===== src/rtl/dram_cmd_scheduler_pkg.sv =====
// Shared types and address field positions for the DRAM command scheduler.
// The request struct is what the scheduler keeps in its queue per memory request.
package dram_cmd_scheduler_pkg;

  localparam int ADDRESS_WIDTH = 33;
  localparam int ROW_W         = 15;
  localparam int COL_W         = 11;
  localparam int BANK_W        = 4;

  localparam int ROW_MSB    = 32;
  localparam int ROW_LSB    = 18;
  localparam int COL_HI_MSB = 17;
  localparam int COL_HI_LSB = 10;
  localparam int BANK_MSB   = 9;
  localparam int BANK_LSB   = 8;
  localparam int BG_MSB     = 7;
  localparam int BG_LSB     = 6;
  localparam int COL_LO_MSB = 5;
  localparam int COL_LO_LSB = 3;

  typedef enum logic [1:0] {
    OP_READ   = 2'd0,
    OP_WRITE  = 2'd1,
    OP_IFETCH = 2'd2
  } parsed_op_t;

  typedef enum logic [2:0] {
    CMD_NONE = 3'd0,
    CMD_ACT  = 3'd1,
    CMD_RD   = 3'd2,
    CMD_WR   = 3'd3,
    CMD_PRE  = 3'd4
  } dram_cmd_t;

  typedef enum logic [2:0] {
    S_IDLE     = 3'd0,
    S_ACT      = 3'd1,
    S_WAIT_RCD = 3'd2,
    S_COLUMN   = 3'd3,
    S_WAIT_PRE = 3'd4,
    S_PRE      = 3'd5,
    S_WAIT_RP  = 3'd6
  } sched_states_t;

  typedef struct packed {
    parsed_op_t         op;
    logic [ROW_W-1:0]   row;
    logic [COL_W-1:0]   col;
    logic [BANK_W-1:0]  bank;
  } dram_req_t;

endpackage


===== src/rtl/dram_cmd_scheduler_fifo.sv =====
// Synchronous FIFO with registered full/empty/count flags and no read bypass:
// a pushed entry becomes visible at the head one cycle after the push.
module sync_req_fifo #(
  parameter int WIDTH = 8,
  parameter int DEPTH = 16
) (
  input  logic                     clk,
  input  logic                     rst,
  input  logic                     push,
  input  logic                     pop,
  input  logic [WIDTH-1:0]         din,
  output logic [WIDTH-1:0]         dout,
  output logic                     full,
  output logic                     empty,
  output logic [$clog2(DEPTH):0]   count
);

  localparam int AW = $clog2(DEPTH);
  typedef logic [AW-1:0] ptr_t;
  typedef logic [AW:0]   cnt_t;

  logic [WIDTH-1:0] mem [DEPTH];
  ptr_t             wr_ptr;
  ptr_t             rd_ptr;
  logic             do_push;
  logic             do_pop;

  assign do_push = push && !full;
  assign do_pop  = pop && !empty;
  assign dout    = mem[rd_ptr];

  always_ff @(posedge clk) begin
    if (rst) begin
      wr_ptr <= '0;
      rd_ptr <= '0;
      count  <= '0;
      full   <= 1'b0;
      empty  <= 1'b1;
    end else begin
      if (do_push) wr_ptr <= wr_ptr + ptr_t'(1);
      if (do_pop)  rd_ptr <= rd_ptr + ptr_t'(1);
      // Flags are derived from the pre-update count so they stay registered.
      case ({do_push, do_pop})
        2'b10: begin
          count <= count + cnt_t'(1);
          full  <= (count == cnt_t'(DEPTH - 1));
          empty <= 1'b0;
        end
        2'b01: begin
          count <= count - cnt_t'(1);
          full  <= 1'b0;
          empty <= (count == cnt_t'(1));
        end
        default: ;
      endcase
    end
  end

  always_ff @(posedge clk) begin
    if (do_push) mem[wr_ptr] <= din;
  end

endmodule


===== src/rtl/dram_cmd_scheduler.sv =====
// Closed-page, strictly in-order DDR4 command scheduler: one request at a time,
// ACT -> RD/WR -> PRE, with commands only on DRAM ticks (every other clk).
module dram_cmd_scheduler
  import dram_cmd_scheduler_pkg::*;
#(
  parameter int QUEUE_DEPTH = 16,
  parameter int T_RCD       = 24,
  parameter int T_RAS       = 52,
  parameter int T_RP        = 24,
  parameter int T_RTP       = 12,
  parameter int T_CWL       = 20,
  parameter int T_BURST     = 4,
  parameter int T_WR        = 20
) (
  input  logic                           clk,
  input  logic                           rst,
  input  logic                           in_valid,
  input  parsed_op_t                     in_op,
  input  logic [ADDRESS_WIDTH-1:0]       in_address,
  output logic                           queue_full,
  output logic                           queue_empty,
  output logic [$clog2(QUEUE_DEPTH):0]   occupancy,
  output logic                           overflow_err,
  output logic                           cmd_valid,
  output dram_cmd_t                      cmd,
  output logic [BANK_W-1:0]              cmd_bank,
  output logic [ROW_W-1:0]               cmd_row,
  output logic [COL_W-1:0]               cmd_col,
  output logic                           req_done
);

  localparam int T_WR_DONE = T_CWL + T_BURST + T_WR;
  localparam int MAX_A     = (T_RCD > T_RAS) ? T_RCD : T_RAS;
  localparam int MAX_B     = (T_RP > T_RTP) ? T_RP : T_RTP;
  localparam int MAX_C     = (T_WR_DONE > MAX_B) ? T_WR_DONE : MAX_B;
  localparam int MAX_T     = (MAX_A > MAX_C) ? MAX_A : MAX_C;
  localparam int CW        = $clog2(MAX_T) + 1;

  typedef logic [CW-1:0] cnt_t;

  sched_states_t state, state_next;
  dram_cmd_t     issue;
  dram_req_t     in_req;
  dram_req_t     head;
  logic          dram_phase;
  logic          addr_unused;
  cnt_t          rcd_cnt, ras_cnt, col_cnt, rp_cnt;

  assign in_req.op   = in_op;
  assign in_req.row  = in_address[ROW_MSB:ROW_LSB];
  assign in_req.col  = {in_address[COL_HI_MSB:COL_HI_LSB], in_address[COL_LO_MSB:COL_LO_LSB]};
  assign in_req.bank = {in_address[BG_MSB:BG_LSB], in_address[BANK_MSB:BANK_LSB]};
  assign addr_unused = ^in_address[2:0];

  sync_req_fifo #(
    .WIDTH ($bits(dram_req_t)),
    .DEPTH (QUEUE_DEPTH)
  ) u_fifo (
    .clk   (clk),
    .rst   (rst),
    .push  (in_valid),
    .pop   (issue == CMD_PRE),
    .din   (in_req),
    .dout  (head),
    .full  (queue_full),
    .empty (queue_empty),
    .count (occupancy)
  );

  function automatic cnt_t tick_dec(input cnt_t v, input logic tick);
    return (tick && v != '0) ? v - cnt_t'(1) : v;
  endfunction

  // A constraint is met on the tick where its counter is about to reach zero.
  always_comb begin
    state_next = state;
    issue      = CMD_NONE;
    case (state)
      S_IDLE: begin
        if (dram_phase && !queue_empty) begin
          issue      = CMD_ACT;
          state_next = S_ACT;
        end
      end
      S_ACT:      state_next = S_WAIT_RCD;
      S_WAIT_RCD: begin
        if (dram_phase && rcd_cnt <= cnt_t'(1)) begin
          issue      = (head.op == OP_WRITE) ? CMD_WR : CMD_RD;
          state_next = S_COLUMN;
        end
      end
      S_COLUMN:   state_next = S_WAIT_PRE;
      S_WAIT_PRE: begin
        if (dram_phase && ras_cnt <= cnt_t'(1) && col_cnt <= cnt_t'(1)) begin
          issue      = CMD_PRE;
          state_next = S_PRE;
        end
      end
      S_PRE:      state_next = S_WAIT_RP;
      S_WAIT_RP: begin
        if (dram_phase && rp_cnt <= cnt_t'(1)) begin
          if (!queue_empty) begin
            issue      = CMD_ACT;
            state_next = S_ACT;
          end else begin
            state_next = S_IDLE;
          end
        end
      end
      default:    state_next = S_IDLE;
    endcase
  end

  always_ff @(posedge clk) begin
    if (rst) begin
      state        <= S_IDLE;
      dram_phase   <= 1'b0;
      rcd_cnt      <= '0;
      ras_cnt      <= '0;
      col_cnt      <= '0;
      rp_cnt       <= '0;
      cmd_valid    <= 1'b0;
      cmd          <= CMD_NONE;
      cmd_bank     <= '0;
      cmd_row      <= '0;
      cmd_col      <= '0;
      req_done     <= 1'b0;
      overflow_err <= 1'b0;
    end else begin
      state      <= state_next;
      dram_phase <= ~dram_phase;
      rcd_cnt    <= (issue == CMD_ACT) ? cnt_t'(T_RCD) : tick_dec(rcd_cnt, dram_phase);
      ras_cnt    <= (issue == CMD_ACT) ? cnt_t'(T_RAS) : tick_dec(ras_cnt, dram_phase);
      col_cnt    <= (issue == CMD_RD)  ? cnt_t'(T_RTP) :
                    (issue == CMD_WR)  ? cnt_t'(T_WR_DONE) : tick_dec(col_cnt, dram_phase);
      rp_cnt     <= (issue == CMD_PRE) ? cnt_t'(T_RP) : tick_dec(rp_cnt, dram_phase);
      cmd_valid  <= (issue != CMD_NONE);
      cmd        <= issue;
      req_done   <= (issue == CMD_PRE);
      case (issue)
        CMD_ACT: begin
          cmd_bank <= head.bank;
          cmd_row  <= head.row;
        end
        CMD_RD, CMD_WR: begin
          cmd_bank <= head.bank;
          cmd_col  <= head.col;
        end
        CMD_PRE: cmd_bank <= head.bank;
        default: ;
      endcase
      if (in_valid && queue_full) overflow_err <= 1'b1;
    end
  end

endmodule


===== config.mk =====
export PLATFORM = ihp-sg13g2
export DESIGN_NAME = dram_cmd_scheduler
export DESIGN_NICKNAME = d
export VERILOG_FILES = /design/src/rtl/dram_cmd_scheduler_pkg.sv /design/src/rtl/dram_cmd_scheduler_fifo.sv /design/src/rtl/dram_cmd_scheduler.sv
export SDC_FILE = /design/constraint.sdc
export NUM_CORES = 1
export LEC_CHECK = 0
export BUFFER_PORTS_ARGS = -buffer_cell sg13g2_buf_2
export CAP_MARGIN = 20
export CELL_PAD_IN_SITES_DETAIL_PLACEMENT = 0
export CELL_PAD_IN_SITES_GLOBAL_PLACEMENT = 2
export CORE_MARGIN = 24
export CORE_UTILIZATION = 45
export DETAILED_ROUTE_END_ITERATION = 16
export PLACE_DENSITY_LB_ADDON = 0.1
export SLEW_MARGIN = 20
export SYNTH_ARGS = -nofsm -noshare
export SYNTH_HDL_FRONTEND = slang
export SYNTH_SLANG_ARGS = --single-unit

===== constraint.sdc =====
create_clock -name clk -period 1.82 [get_ports clk]
set_input_delay 0.364 -clock clk [delete_from_list [all_inputs] [get_ports clk]]
set_output_delay 0.364 -clock clk [all_outputs]
set_load 0.01 [all_outputs]

* Yosys cells after proc, flatten, opt, wreduce, memory -nomap -nowiden
Memory sizes are Yosys's and may differ from the RTL's. A register that Yosys moved wholly into a read port is not among the register bits. Index checks and enable logic that the tools add are counted.
Cells by class: add/sub/neg operators 8, $lt $le $gt $ge 4, eq/ne operators 19, mux-type cells 28, bitwise gates (word level) 1, reduce and logical (&&, ||, !) cells 33
Operator list (count):
- 7-bit by 1-bit less-or-equal comparator with 1-bit output, second input constant | 4
- 7-bit nonzero test | 4
- 7-bit by 1-bit subtractor with 7-bit output, second input constant | 4
- 6-bit two-way mux | 4
- 3-bit one-hot mux with 7 select lines | 1
- 5-bit two-way mux | 4
- 3-bit two-way mux | 5
- 3-bit by 2-bit equality test with 1-bit output, second input constant | 4
- 3-bit equality test, second input constant | 4
- 1-bit logical AND | 12
- 4-bit two-way mux | 3
- 3-bit one-hot mux with 4 select lines | 1
- 5-bit one-hot mux with 2 select lines | 1
- 2-bit nonzero test | 5
- 4-bit by 1-bit adder with 4-bit output, second input constant | 2
- 2-bit inequality test, second input constant | 4
- 2-bit OR reduction | 4
- 3-bit by 1-bit equality test with 1-bit output, second input constant | 2
- 1-bit two-way mux | 6
- 3-bit nonzero test | 2
- 5-bit by 1-bit adder with 5-bit output, second input constant | 1
- 5-bit by 1-bit equality test with 1-bit output, second input constant | 1
- 5-bit by 4-bit equality test with 1-bit output, second input constant | 1
- 5-bit by 1-bit subtractor with 5-bit output, second input constant | 1
- 10 further kinds | 13
Word-level totals: register bits after elaboration 83, memory bits (writable) 512, bits of input ports 38, output and inout port bits 43, logic and storage cells 117, memories kept 1
Memories:
- u_fifo.mem | depth 16, width 32, rd ports 1, clocked after Yosys merged registers in 1, write ports 1, RTL line dram_cmd_scheduler_fifo.sv:22 | logic [WIDTH-1:0] mem [DEPTH];

* Depth between registers and ports, before layout
Gate-level depths: netlist of the first run.
depth in word-level cells 9, depth in mapped cells 11, mapped depth without buffers 6

* Hierarchy
From an unflattened synthesis of the first run, not the netlist that was laid out.
Unflattened totals: cell total of the unflattened synthesis 1868, area total of the unflattened synthesis 50173.0 um2
Modules (own cells, without submodules):
- sync_req_fifo | times used 1, cells an instance 1552, area each 44606.4 um2, seq. area each 26013.1 um2
- dram_cmd_scheduler | times used 1, cells an instance 316, area each 5566.6 um2, seq. area each 3282.2 um2

* Worst setup path before layout of the first run
No wires, ideal clock.
path type input to register, from input port in_valid, to memory u_fifo.mem[11][10] (netlist name), library setup time 122 ps, arrival 1217 ps, required time 1698 ps, path slack 481 ps, cell stages on the path 8, buffers on the path 4, cell sequence nor2b_1 > buf_2 > nand3_1 > buf_2 > nor2_1 > buf_2 > buf_4 > mux2_1
On the way: longest elaborated chain between the ends 3
Ends and longest elaborated chain:
- start, declared | RTL line dram_cmd_scheduler.sv:17 | input logic in_valid,
- 1-bit logical AND | RTL line dram_cmd_scheduler_fifo.sv:28 | assign do_push = push && !full;
- 1-bit two-way mux | RTL line dram_cmd_scheduler_fifo.sv:60 | if (do_push) mem[wr_ptr] <= din;
- 1-bit two-way mux (not written as such) | RTL line dram_cmd_scheduler_fifo.sv:60
- end, declared | RTL line dram_cmd_scheduler_fifo.sv:22
No other way between the ends.

==> impl.org, run 1 <==
** Global routing
- Vias in the first global route :: 18,600
- For this run the aggregate overflow at the end of global routing stands at 0.
- All-layer global routing usage :: 8.46%
- Entering global routing, the biggest net connects 17 pins.
- Global-route wire length before repair :: 143 mm
- Initial antenna violation count :: 0

** Power
- Combinational logic burns 6.9% of the power.
- Per report_power, the clock group accounts for 34.2% of the total.
- Net switching is 16.0% of the power.
- Relative contribution of sequential cells to total power :: 58.8%
- Cell internal power was estimated by the tool at 28,700 µW.
- For this design the total switching power over the nets is 5460 µW.
- Peak supply drop :: 7.29 mV
- Ratio of total power to cell area :: 568 mW/mm²
- For this design the static power due to leakage is 3.51 µW.

** Yosys
- Netlist area before placement :: 0.0503 mm²
- Yosys warning count :: 1
- Averaged over all synthesized cells, the footprint is 24.6 µm².
- After synthesis, flip-flops and latches occupy 58.2% of the total area.
- Most instantiated flip-flop cell in the synthesis netlist :: dfrbpq_1
- Counting every instance in the synthesized netlist gives 2,047.
- The synthesized netlist contains 37 unique library cells.
- Seq cells post-synth :: 598

** Drt
- After detailed routing, the total wire length is 95.9 mm.
- In this run the remaining antenna-violating nets after routing total 0.
- In the routed design, unresolved DRC markers number 0.
- Summed over all nets, wire length on Metal3 after detailed routing comes to 44.2 mm.
- The first detailed-routing pass ran for 4 iterations.
- Violation count after the first detailed-routing iteration :: 584
- In the final routing, the length of wire on Metal2 measures 50.6 mm.
- After detailed routing, the average wire length per cell comes to 33.5 µm.
- Routed vias/inst :: 5.83
- Summed over all nets, wire length on Metal4 after detailed routing comes to 1.07 mm.
- Summing over every cut layer, the via total after detailed routing is 16,700.

** Final layout
- In the final layout, the multi-input gates occupy 0.0185 mm².
- In the final layout, the share of cells above drive strength 1 is 10.9%.
- Count of filler cells inserted in the layout :: 5,631
- Relative to the synthesized area, the layout overhead comes to 19.5%.
- After routing the design area is 0.0602 mm².
- In the layout the commonest cells are dfrbpq_1 (598), tiehi (598), mux2_1 (529).
- Cells fill 54.8% of the core in the end.
- Post-layout nets :: 2,897
- Area of all sequential standard cells :: 0.0293 mm²
- The repair_antennas step left the layout with diodes totalling 0.

** CTS
- Hold_buf cts :: 0
- Number of clock sinks :: 598
- Number of buffers created by CTS :: 92
- Maximum root-to-sink buffer count :: 3
- TritonCTS built the clock tree.
- CTS root buffer :: buf_16
- Clock slew at the register clock pins of the worst setup and hold paths :: 20 ps
- Once the clock tree was built, the resizer swapped 0 gates to a different size.
- For the worst-skew pair, the clock arrives at the later sink with an insertion delay of 340 ps.
- Setup bufs post-CTS :: 0
- H-tree Lvls :: 4

** Worst setup path
- Delay of the slowest cell on the worst path :: 270 ps
- Critical-path top delay cell :: dfrbpq_1
- Buf/Inv on CP :: 2
- Worst EP arrival :: 1850 ps
- In this run the worst path has a maximum fanout of 8.
- Kind of cell with the highest combined delay on the critical path :: compound AO/OA/AOI/OAI gates
- Type of origin of the critical path :: flop
- Cells along the critical path :: buf_2 > nand2b_1 > buf_2 > o21ai_1 > a21oi_1 > o21ai_1 > a21oi_1 > a21o_1
- STA classifies the critical path endpoint as a flop.
- Data on the critical path is required at its endpoint by 2040 ps.
- By startpoint and endpoint, the worst setup path is classified as flop to flop.

** Die
- Area of the core :: 0.110 mm²
- In this run the core area contains 87 standard-cell rows.
- The design received a total of 0 well taps at floorplan.
- Full die area :: 0.146 mm²
- Count of boundary I/O pins :: 81
- From left edge to right edge, the die measures 382 µm.
- Vert. Die Dim :: 382 µm
- Initial Utilization :: 45.8%

** Timing
- Fmax achieved :: 614 MHz
- Final min period :: 1630 ps
- Worst slew pin tran :: 362 ps
- Unrepaired setup endpoints after global routing :: false
- Clock skew on the completed layout was measured at 6.65 ps.
- Summed over all failing endpoints, the final setup total negative slack is 0 ps.
- The max-fanout violation count came to 1.
- Setup violations remaining at the end of the flow were counted as 0.
- Portion of the clock cycle consumed by the worst path in the final layout :: 89.4%
- Tightest slew margin relative to the limit :: 85.6%
- The final number of max-transition violations was 0.
- Final number of hold-violating endpoints :: 0

** Place
- Input and output buffers added on the ports amount to 77.
- Dpl hpwl :: 71.1 mm
- Routability Congestion :: 0.469
- Instance area at placement :: 0.0558 mm²

** Outcome
- Violations in the final reports :: max-fanout violations
- The run finished, with violations left.

** Min path
- HP Class :: input port to flop

** Run
- Across the run, the number of max-cap violations was 0.
==> cells by family after synthesis <==
kind of cell	synth area share, %
AO/OA/AOI/OAI	5.61
buffers and inverters	5.10
other	0.0144
XOR/XNOR	0.548
flip-flops	58.2
AND/OR/NAND/NOR	4.92
multiplexers	25.6
==> metrics by stage <==
step / setup slack, ps / cells / hold WS [ps] / power, µW
6_report: 192 / 2863 / 215 / 34200
5_1_grt: 23.9 / 2863 / 158 / 35100
4_1_cts: 180 / 2863 / 152 / 34300
3_5_place_dp: 67.6 / 2765 / 267 / 22600
3_3_place_gp: 90.8 / 2765 / 263 / 22500
2_1_floorplan: 481 / 2644 / 252 / 22100
==> final cells by class <==
type	instances	area share (%)
flip-flops and latches	598	48.7
multi-input cells	1188	30.7
clock buffers	97	7.31
tie cells	598	7.21
repair buffers	361	5.90
inverters	20	0.184
clock inverters	1	0.0121
==> worst min-delay path: stages <==
cell     delay (ps)
buf_2            80
nand2_1          40
o21ai_1          40
==> path summary, 6_finish.rpt <==
check | start | endpoint | slack, ps | cells after the start
max | flop | cmd_row[14]$_SDFFE_PP0P_ | 190 | 8
min | in_op[1] | u_fifo.mem[11][31]$_DFFE_PP_ | 210 | 3
max reg2reg | flop | cmd_row[14]$_SDFFE_PP0P_ | 190 | 8
min reg2reg | rp_cnt[6]$_SDFFE_PP0P_ | rp_cnt[6]$_SDFFE_PP0P_ | 270 | 2
==> registers in the layout, indices dropped and copies added (netlist names), named ones only <==
| signal | flops |
|---|---|
| u_fifo.mem | 512 |
| cmd_bank | 4 |
| state | 3 |
| col_cnt | 7 |
| u_fifo.count | 5 |
| ras_cnt | 7 |
| cmd | 3 |
| u_fifo.full | 1 |
| overflow_err | 1 |
| u_fifo.rd_ptr | 4 |
| rcd_cnt | 7 |
| cmd_col | 11 |
| cmd_valid | 1 |
| cmd_row | 15 |
| u_fifo.wr_ptr | 4 |
| rp_cnt | 7 |
| u_fifo.empty | 1 |
| dram_phase | 1 |
==> power by group through the flow <==
stage | combinational, µW | sequential [µW] | clock (µW)
5_1_grt | 2620 | 20200 | 12300
2_1_floorplan | 2030 | 20100 | 0
3_3_place_gp | 2320 | 20200 | 0
4_1_cts | 2380 | 20100 | 11800
3_5_place_dp | 2360 | 20300 | 0
6_report | 2370 | 20100 | 11700
==> metal layers <==
layer	GRT usage, %	part of all wire, %	vias to the layer above
Metal1	-	-	8937
Metal2	20.0	53	7645
Metal3	14.3	46	122
Metal4	0.0285	1.1	0
Metal5	0	0	-
==> cell usage after synthesis, types with 3 or more instances <==
cell type	number	share of area (%)
mux2_2	4	0.16
nor2b_1	16	0.29
a22oi_1	38	0.82
o21ai_1	110	2.0
mux2_1	529	19
nand2_1	30	0.43
dfrbpq_1	598	58
nand4_1	4	0.087
or2_1	9	0.16
buf_4	57	1.6
nor3_1	13	0.23
a21oi_1	83	1.5
xnor2_1	13	0.37
nand3_1	12	0.22
inv_1	19	0.21
or4_1	4	0.12
a21o_1	21	0.53
nand2b_1	68	1.2
and2_1	11	0.20
buf_1	105	1.5
or3_1	5	0.13
nor3_2	3	0.097
nor4_1	12	0.26
nand3b_1	10	0.25
xor2_1	6	0.17
a221oi_1	27	0.78
nor2_1	69	1.0
nor4_2	3	0.13
buf_2	67	1.2
mux4_1	84	6.4
buf_8	11	0.52
Power figures use the tool's default switching activity.
==> run 2, diff against run 1 <==
- BUFFER_PORTS_ARGS: -buffer_cell sg13g2_buf_2 -> -buffer_cell sg13g2_buf_4
- CORE_ASPECT_RATIO: default -> 1.4
==> run 2 against run 1 <==
  * The flow still finishes with violations (max-fanout violations)
  * Critical path depth down 1
  * Register-to-register slack worse by 60 ps
  * Largest cell class unchanged
  * Flip-flop and latch count is the same
  * Via count up 1.0%
  * Die area is 0.31% higher
  * First-iteration DRC count increased by 14%
  * Fmax fell by 3.4%
  * Sequential share of layout area fell by 0.41 points
  * Count of clock-buffer cells in the layout unchanged
==> impl.org, run 2 (same netlist as run 1, synthesis figures left out) <==
** Worst setup path
- Cell type with the highest occurrence count on the critical path :: buf_1
- Required time reported for the critical path endpoint :: 2040 ps (about the same)
- Cells along the critical path :: buf_1 > buf_2 > buf_1 > mux4_1 > a22oi_1 > a21oi_1 > a21o_1 (was buf_2 > nand2b_1 > buf_2 > o21ai_1 > a21oi_1 > o21ai_1 > a21oi_1 > a21o_1)
- Delay of the slowest cell on the worst path :: 310 ps (was 270 ps)
- Number of cells on the worst reg-to-reg path :: 7 (was 8)
- Buf/Inv on CP :: 3 (was 2)
- Element type at the critical path end :: flop (unchanged)
- The startpoint kind of the worst setup timing path is a flop (unchanged).
- Critical path class :: flop to flop (unchanged)
- The family with the most delay on the worst path is buffers and inverters (was compound AO/OA/AOI/OAI gates).
- The worst-path cell with the longest stage delay is dfrbpq_1 (unchanged).
- Register-to-Register Setup Slack :: 130 ps (was 190 ps)
- Worst EP arrival :: 1900 ps (was 1850 ps)
- Terminus of the critical flop-to-flop path :: cmd_row[5]$_SDFFE_PP0P_ (was cmd_row[14]$_SDFFE_PP0P_)
- The critical-path maximum fanout was 8 (unchanged).

** Min path
- Hold-critical path depth :: 2 (was 3)
- Endpoint with the worst hold slack :: u_fifo.count[2]$_SDFFE_PP0P_ (was u_fifo.mem[11][31]$_DFFE_PP_)
- Start point of the worst hold path :: rst (was in_op[1])
- HP Class :: input port to flop (unchanged)

** Timing
- The final critical path time including I/O delays and setup was 1690 ps (was 1630 ps).
- The slew at the pin closest to its max-slew limit is 399 ps (was 362 ps).
- Final number of hold-violating endpoints :: 0 (unchanged)
- The fmax was 593 MHz (was 614 MHz).
- The final number of max-transition violations came to 0 (unchanged).
- The final clock period utilization by the worst path came to 92.6% (was 89.4%).
- Final WS setup :: 135 ps (was 192 ps)
- The number of setup violations in the final report came to 0 (unchanged).
- Total negative setup slack :: 0 ps (unchanged)
- Unrepaired setup endpoints after global routing :: false (unchanged)
- The worst clock skew was 5.35 ps (was 6.65 ps).
- Number of max-fanout violations in the final report :: 1 (unchanged)
- The max-slew headroom at the worst pin is 84.1% (was 85.6%).

** Global routing
- Maximum number of pins on one net before global-route repair :: 17 (unchanged)
- The first-pass GRT wire length came to 145 mm (was 143 mm).
- The remaining global-route overflow was 0 (unchanged).
- The via count of the first global-routing pass came to 18,500 (was 18,600).
- Initial antenna violation count :: 0 (unchanged)
- All-layer global routing usage :: 8.67% (was 8.46%)

** Die
- Well Taps :: 0 (unchanged)
- Die X :: 331 µm (was 382 µm)
- The initial standard-cell utilization of the core is 45.4% (was 45.8%).
- Rows :: 104 (was 87)
- The floorplan die area was 0.147 mm² (was 0.146 mm²).
- Vert. Die Dim :: 444 µm (was 382 µm)
- The placeable core region was 0.111 mm² (was 0.110 mm²).
- The number of top-level pins came to 81 (unchanged).

** CTS
- Number of buffers created by CTS :: 92 (unchanged)
- The cell chosen for the clock root is buf_16 (unchanged).
- Clock slew at the register clock pins of the worst setup and hold paths :: 30 ps (was 20 ps)
- The TritonCTS clock tree is done (unchanged).
- The maximum number of buffers from clock root to sink is 3 (unchanged).
- Setup bufs post-CTS :: 0 (unchanged)
- The maximum level of the CTS H-tree is 4 (unchanged).
- The post-cts hold buffer count is 0 (unchanged).
- The clock latency of the later-clocked register in the worst-skew pair was 330 ps (was 340 ps).
- Number of clock sinks :: 598 (unchanged)
- CTS-repair resized insts :: 0 (unchanged)

** Power
- The share of total power in sequential cells came to 58.7% (was 58.8%).
- The combinational power share is 7.1% (was 6.9%).
- Switching Fraction :: 16.1% (was 16.0%)
- Static power due to leakage :: 3.57 µW (was 3.51 µW)
- The net switching power came to 5510 µW (was 5460 µW).
- The clock power share came to 34.2% (about the same).
- Ratio of total power to cell area :: 565 mW/mm² (was 568 mW/mm²)
- The worst voltage drop across the vdd grid came to 23.4 mV (was 7.29 mV).
- Internal power contribution :: 28,800 µW (was 28,700 µW)

** Outcome
- Violations in the final reports: max-fanout violations (unchanged).
- Run status :: complete, but fails checks (unchanged)

** Place
- The estimated wirelength of the detail-placed design came to 72.0 mm (was 71.1 mm).
- The number of placed instances, taps included came to 2,775 (was 2,765).
- The final weighted congestion in routability-driven placement came to 0.463 (was 0.469).
- Port Buf Inserts :: 77 (unchanged)
- The setup slack after placement is 77.1 ps (was 67.6 ps).

** Drt
- Violation count after the first detailed-routing iteration :: 665 (was 584)
- The number of vias after detailed routing is 16,900 (was 16,700).
- The post-detailed-route via-to-cell ratio is 5.87 (was 5.83).
- Number of search-and-repair iterations in the first detailed-routing pass :: 5 (was 4)
- The final antenna-violating net count is 0 (unchanged).
- The post-detailed-routing wire length was 97.2 mm (was 95.9 mm).
- The detailed-route DRC error count is 0 (unchanged).
- Post-detailed-route wirelength per cell :: 33.8 µm (was 33.5 µm)

** Final layout
- Flip-flop count of the largest register, all copies and words added :: 512 (unchanged)
- Leading registers by flop count: u_fifo.mem x512, cmd_row x15, cmd_col x11 (unchanged).
- Footprint of the multi-input gates :: 0.0185 mm² (unchanged)
- Fraction of final layout cells sized beyond drive strength 1 :: 10.9% (about the same)
- Area added between synthesis and finish :: 20.6% (was 19.5%)
- Area of all sequential standard cells :: 0.0293 mm² (unchanged)
- Most frequent cells in the layout: dfrbpq_1 (598), tiehi (598), mux2_1 (529) (unchanged).
- The number of standard cells in the layout, taps in and fillers out is 2,873 (was 2,863).
- The largest register by flop count is u_fifo.mem (unchanged).
- The count of antenna diodes in the layout is 0 (unchanged).
- Count of filler cells inserted in the layout :: 5,633 (was 5,631)
- Post-layout nets :: 2,907 (was 2,897)

** Run
- Number of maximum-capacitance constraint violations :: 0 (unchanged)
-- run 2: final cells by class --
type	count	share of cell area, %
clock inverters	1	0.0120
flip-flops and latches	598	48.3
multi-input cells	1188	30.4
repair buffers	371	6.70
tie cells	598	7.15
inverters	20	0.182
clock buffers	97	7.25
-- run 2: worst max-delay path by stage --
stage | from | cells past startpoint | slack, ps | to
after CTS | flop | 7 | 120 | cmd_row[5]$_SDFFE_PP0P_
after global routing | flop | 7 | 20 | cmd_row[5]$_SDFFE_PP0P_
after floorplan | in_valid | 8 | 480 | u_fifo.mem[11][10]$_DFFE_PP_
after detailed placement | in_valid | 7 | 80 | u_fifo.mem[15][7]$_DFFE_PP_
after global placement | in_valid | 7 | 80 | u_fifo.mem[10][6]$_DFFE_PP_
final | flop | 7 | 130 | cmd_row[5]$_SDFFE_PP0P_
-- run 2: per-layer routing --
metal	wire, µm	track usage, %
Metal3	40800	13.4
Metal5	0	0
Metal4	930	0.0375
Metal2	55500	22.0
-- run 2: stage by stage --
stage / hold slack, ps / util [%] / power [µW] / cell area [µm²]
finish: 198 / 54.7 / 34300 / 60700
global route: 144 / 54.7 / 35200 / 60700
CTS: 142 / 54.7 / 34400 / 60700
detailed placement: 270 / 50.7 / 22700 / 56300
global placement: 264 / 50.7 / 22600 / 56300
floorplan: 252 / - / 22100 / 54700
-- run 2: power groups by stage --
| stage | registers, µW | logic, µW | clock network, µW |
|---|---|---|---|
| 6_report | 20100 | 2440 | 11700 |
| 5_1_grt | 20200 | 2700 | 12300 |
| 4_1_cts | 20100 | 2450 | 11900 |
| 3_5_place_dp | 20300 | 2420 | 0 |
| 3_3_place_gp | 20200 | 2400 | 0 |
| 2_1_floorplan | 20100 | 2030 | 0 |
==> run 3, diff against run 2 <==
- CORE_UTILIZATION: 45 -> 42
- clock period: 1.82 -> 1.5 ns (I/O delays scaled with it)
==> run 3 against run 2 <==
  * The flow still finishes with violations (max-fanout violations)
  * Critical endpoint is now col_cnt[5]$_SDFFE_PP0P_
  * Sequential share of layout area fell by 1.3 points
  * Sequential power grew 21%
  * Hold slack worse by 76 ps
  * First-iteration DRC count is 8.4% higher
  * Setup slack worse by 59 ps
  * Count of clock-buffer cells in the layout is the same
  * Clock skew grew 0.85 ps
  * Flip-flop and latch count did not move
  * Fmax rose by 18%
  * Non-clock buffer count increased by 26
  * Via count grew 0.17%
  * Register-to-register slack lost 60 ps
  * Critical path type unchanged
==> impl.org, run 3 (same netlist as run 1, synthesis figures left out) <==
** Timing
- Fmax achieved :: 702 MHz (was 593 MHz)
- Final min period :: 1420 ps (was 1690 ps)
- Number of max-fanout violations in the final report :: 1 (unchanged)
- The worst clock skew came to 6.20 ps (was 5.35 ps).
- Total negative setup slack :: 0 ps (unchanged)
- Final number of hold-violating endpoints :: 0 (unchanged)
- Number of slew-limit violations in the final report :: 0 (unchanged)
- The slew at the pin closest to its max-slew limit came to 386 ps (was 399 ps).
- The number of setup violations in the final report was 0 (unchanged).
- Portion of the clock cycle consumed by the worst path in the final layout :: 94.9% (was 92.6%)
- Tightest slew margin relative to the limit :: 84.6% (was 84.1%)
- Unrepaired setup endpoints after global routing: true (was false).

** CTS
- The post-cts hold buffer count came to 0 (unchanged).
- The maximum number of buffers from clock root to sink was 3 (unchanged).
- TritonCTS clock tree :: done (unchanged)
- Number of clock sinks :: 598 (unchanged)
- CTS root buffer :: buf_16 (unchanged)
- The clock latency of the later-clocked register in the worst-skew pair came to 330 ps (about the same).
- The clock buffer count from CTS was 92 (unchanged).
- The maximum level of the CTS H-tree is 4 (unchanged).
- Clock slew at the register clock pins of the worst setup and hold paths :: 30 ps (about the same)

** Final layout
- Fraction of final layout cells sized beyond drive strength 1 :: 13.2% (was 10.9%)
- Most frequent cells in the layout: tiehi (598), dfrbpq_1 (593), mux2_1 (529) (was dfrbpq_1 (598), tiehi (598), mux2_1 (529)).
- Leading registers by flop count: u_fifo.mem x512, cmd_row x15, cmd_col x11 (unchanged).
- The library cell used most frequently in the layout, excluding fill and tap cells, is tiehi.
- Area added between synthesis and finish :: 23.8% (was 20.6%)
- The largest register by flop count is u_fifo.mem (unchanged).
- Antenna diode instance count :: 0 (unchanged)
- The flip-flop count of the largest register, all copies and words added is 512 (unchanged).
- The net count reported at finish is 2,933 (was 2,907).
- Count of filler cells inserted in the layout :: 6,217 (was 5,633)
- Count of placed standard cells in the final layout, fillers left out :: 2,899 (was 2,873)

** Run
- The number of max-cap violations was 0 (unchanged).

** Worst setup path
- The startpoint kind of the worst setup timing path is a flop (unchanged).
- The endpoint arrival time on the critical path came to 1620 ps (was 1900 ps).
- Buf/Inv on CP :: 4 (was 3)
- The worst endpoint required time came to 1700 ps (was 2040 ps).
- Number of cells on the worst reg-to-reg path :: 10 (was 7)
- The cell occurring most often along the worst timing path is buf_8 (was buf_1).
- The count of cell instances traversed by the critical path is 10 (was 7).
- The critical-path maximum fanout was 7 (was 8).
- Critical-path top delay cell :: dfrbpq_2 (was dfrbpq_1)
- Cells along the critical path: buf_8 > buf_8 > buf_1 > nand3b_1 > a21o_1 > a21oi_1 > nor4_2 > nand4_1 > buf_2 > o21ai_1 (was buf_1 > buf_2 > buf_1 > mux4_1 > a22oi_1 > a21oi_1 > a21o_1).
- The category of the most critical setup path is flop to flop (unchanged).
- The family with the most delay on the worst path was buffers and inverters (unchanged).
- Delay of the slowest cell on the worst path :: 240 ps (was 310 ps)
- Element type at the critical path end :: flop (unchanged)

** Die
- The chip height came to 458 µm (was 444 µm).
- Well Taps :: 0 (unchanged)
- Count of boundary I/O pins :: 81 (unchanged)
- The placeable core region was 0.118 mm² (was 0.111 mm²).
- The number of rows in the core area came to 107 (was 104).
- The floorplan die area is 0.156 mm² (was 0.147 mm²).
- Die X :: 341 µm (was 331 µm)
- Initial Utilization :: 42.6% (was 45.4%)

** Global routing
- The remaining global-route overflow is 0 (unchanged).
- Maximum number of pins on one net before global-route repair :: 17 (unchanged)
- Initial antenna violation count :: 0 (unchanged)
- Vias in the first global route :: 18,500 (about the same)
- All-layer global routing usage :: 8.22% (was 8.67%)
- Global-route wire length before repair :: 146 mm (was 145 mm)

** Place
- The final weighted congestion in routability-driven placement is 0.475 (was 0.463).
- The estimated wirelength of the detail-placed design was 72.5 mm (was 72.0 mm).
- Port Buf Inserts :: 77 (unchanged)
- The number of placed instances, taps included was 2,794 (was 2,775).

** Drt
- Wirelength, routed :: 98.6 mm (was 97.2 mm)
- The post-detailed-route via-to-cell ratio came to 5.83 (was 5.87).
- Post-route DRC :: 0 (unchanged)
- The first-pass detailed-route iteration total is 4 (was 5).
- Antenna Nets Post-Route :: 0 (unchanged)
- The first-iteration detailed-routing DRC count is 721 (was 665).
- The final routed wire length divided by cell count came to 34.0 µm (was 33.8 µm).
- Via Count :: 16,900 (about the same)

** Power
- The worst voltage drop across the vdd grid was 10.9 mV (was 23.4 mV).
- The leakage component of the power came to 3.95 µW (was 3.57 µW).
- Ratio of total power to cell area :: 669 mW/mm² (was 565 mW/mm²)

** Min path
- HP Class :: input port to flop (unchanged)
- Hold-critical path depth :: 2 (unchanged)

** Outcome
- Run status: complete, but fails checks (unchanged).
- Violations in the final reports: max-fanout violations (unchanged).
-- run 3: layout make-up --
cell class	count	area [µm²]	share of cell area [%]
clock buffer	97	4400	7.06
clock inverter	1	7.26	0.0116
inverter	20	111	0.178
multi-input combinational	1188	18500	29.7
sequential	598	29300	47.0
tie	598	4340	6.96
timing repair buffer	397	5650	9.06
-- run 3: worst paths after layout --
kind                               start                      endpoint  slack (ps)
setup / recovery                    flop       col_cnt[5]$_SDFFE_PP0P_          80
hold / removal                       rst  u_fifo.count[1]$_SDFFE_PP0P_         120
setup reg to reg                    flop       col_cnt[5]$_SDFFE_PP0P_          80
hold reg to reg   rp_cnt[6]$_SDFFE_PP0P_        rp_cnt[6]$_SDFFE_PP0P_         280
-- run 3: routing by layer --
| layer | vias to the layer above | wire length, µm | GRT usage [%] | share of wire [%] |
|---|---|---|---|---|
| Metal1 | 9015 | - | - | - |
| Metal5 | - | 0 | 0 | 0 |
| Metal3 | 140 | 41500 | 12.6 | 42 |
| Metal4 | 0 | 997 | 0 | 1.0 |
| Metal2 | 7751 | 56000 | 21.1 | 57 |
-- run 3: per-stage QoR --
| step | power [µW] | cell area (µm²) | hold WS (ps) | setup slack [ps] | utilization, % |
|---|---|---|---|---|---|
| 2_1_floorplan | 26800 | 54700 | 252 | 183 | - |
| 3_3_place_gp | 27500 | 57700 | 263 | -85.2 | 48.8 |
| 3_5_place_dp | 27600 | 57700 | 279 | -93.2 | 48.8 |
| 4_1_cts | 41900 | 62200 | 70.4 | 5.76 | 52.6 |
| 5_1_grt | 42900 | 62300 | 66.5 | -14.4 | 52.7 |
| 6_report | 41700 | 62300 | 122 | 75.9 | 52.7 |
-- run 3: timing repair --
action                                  in CTS  in global routing
endpoints found under the setup margin      22                 34
resized for setup                           11                 21
setup buffers                                0                  7
pin swaps                                    1                  9
-- run 3: power breakdown --
group	switching [µW]	internal, µW
sequential	596	23800
clock	4850	9390
combinational	1270	1790
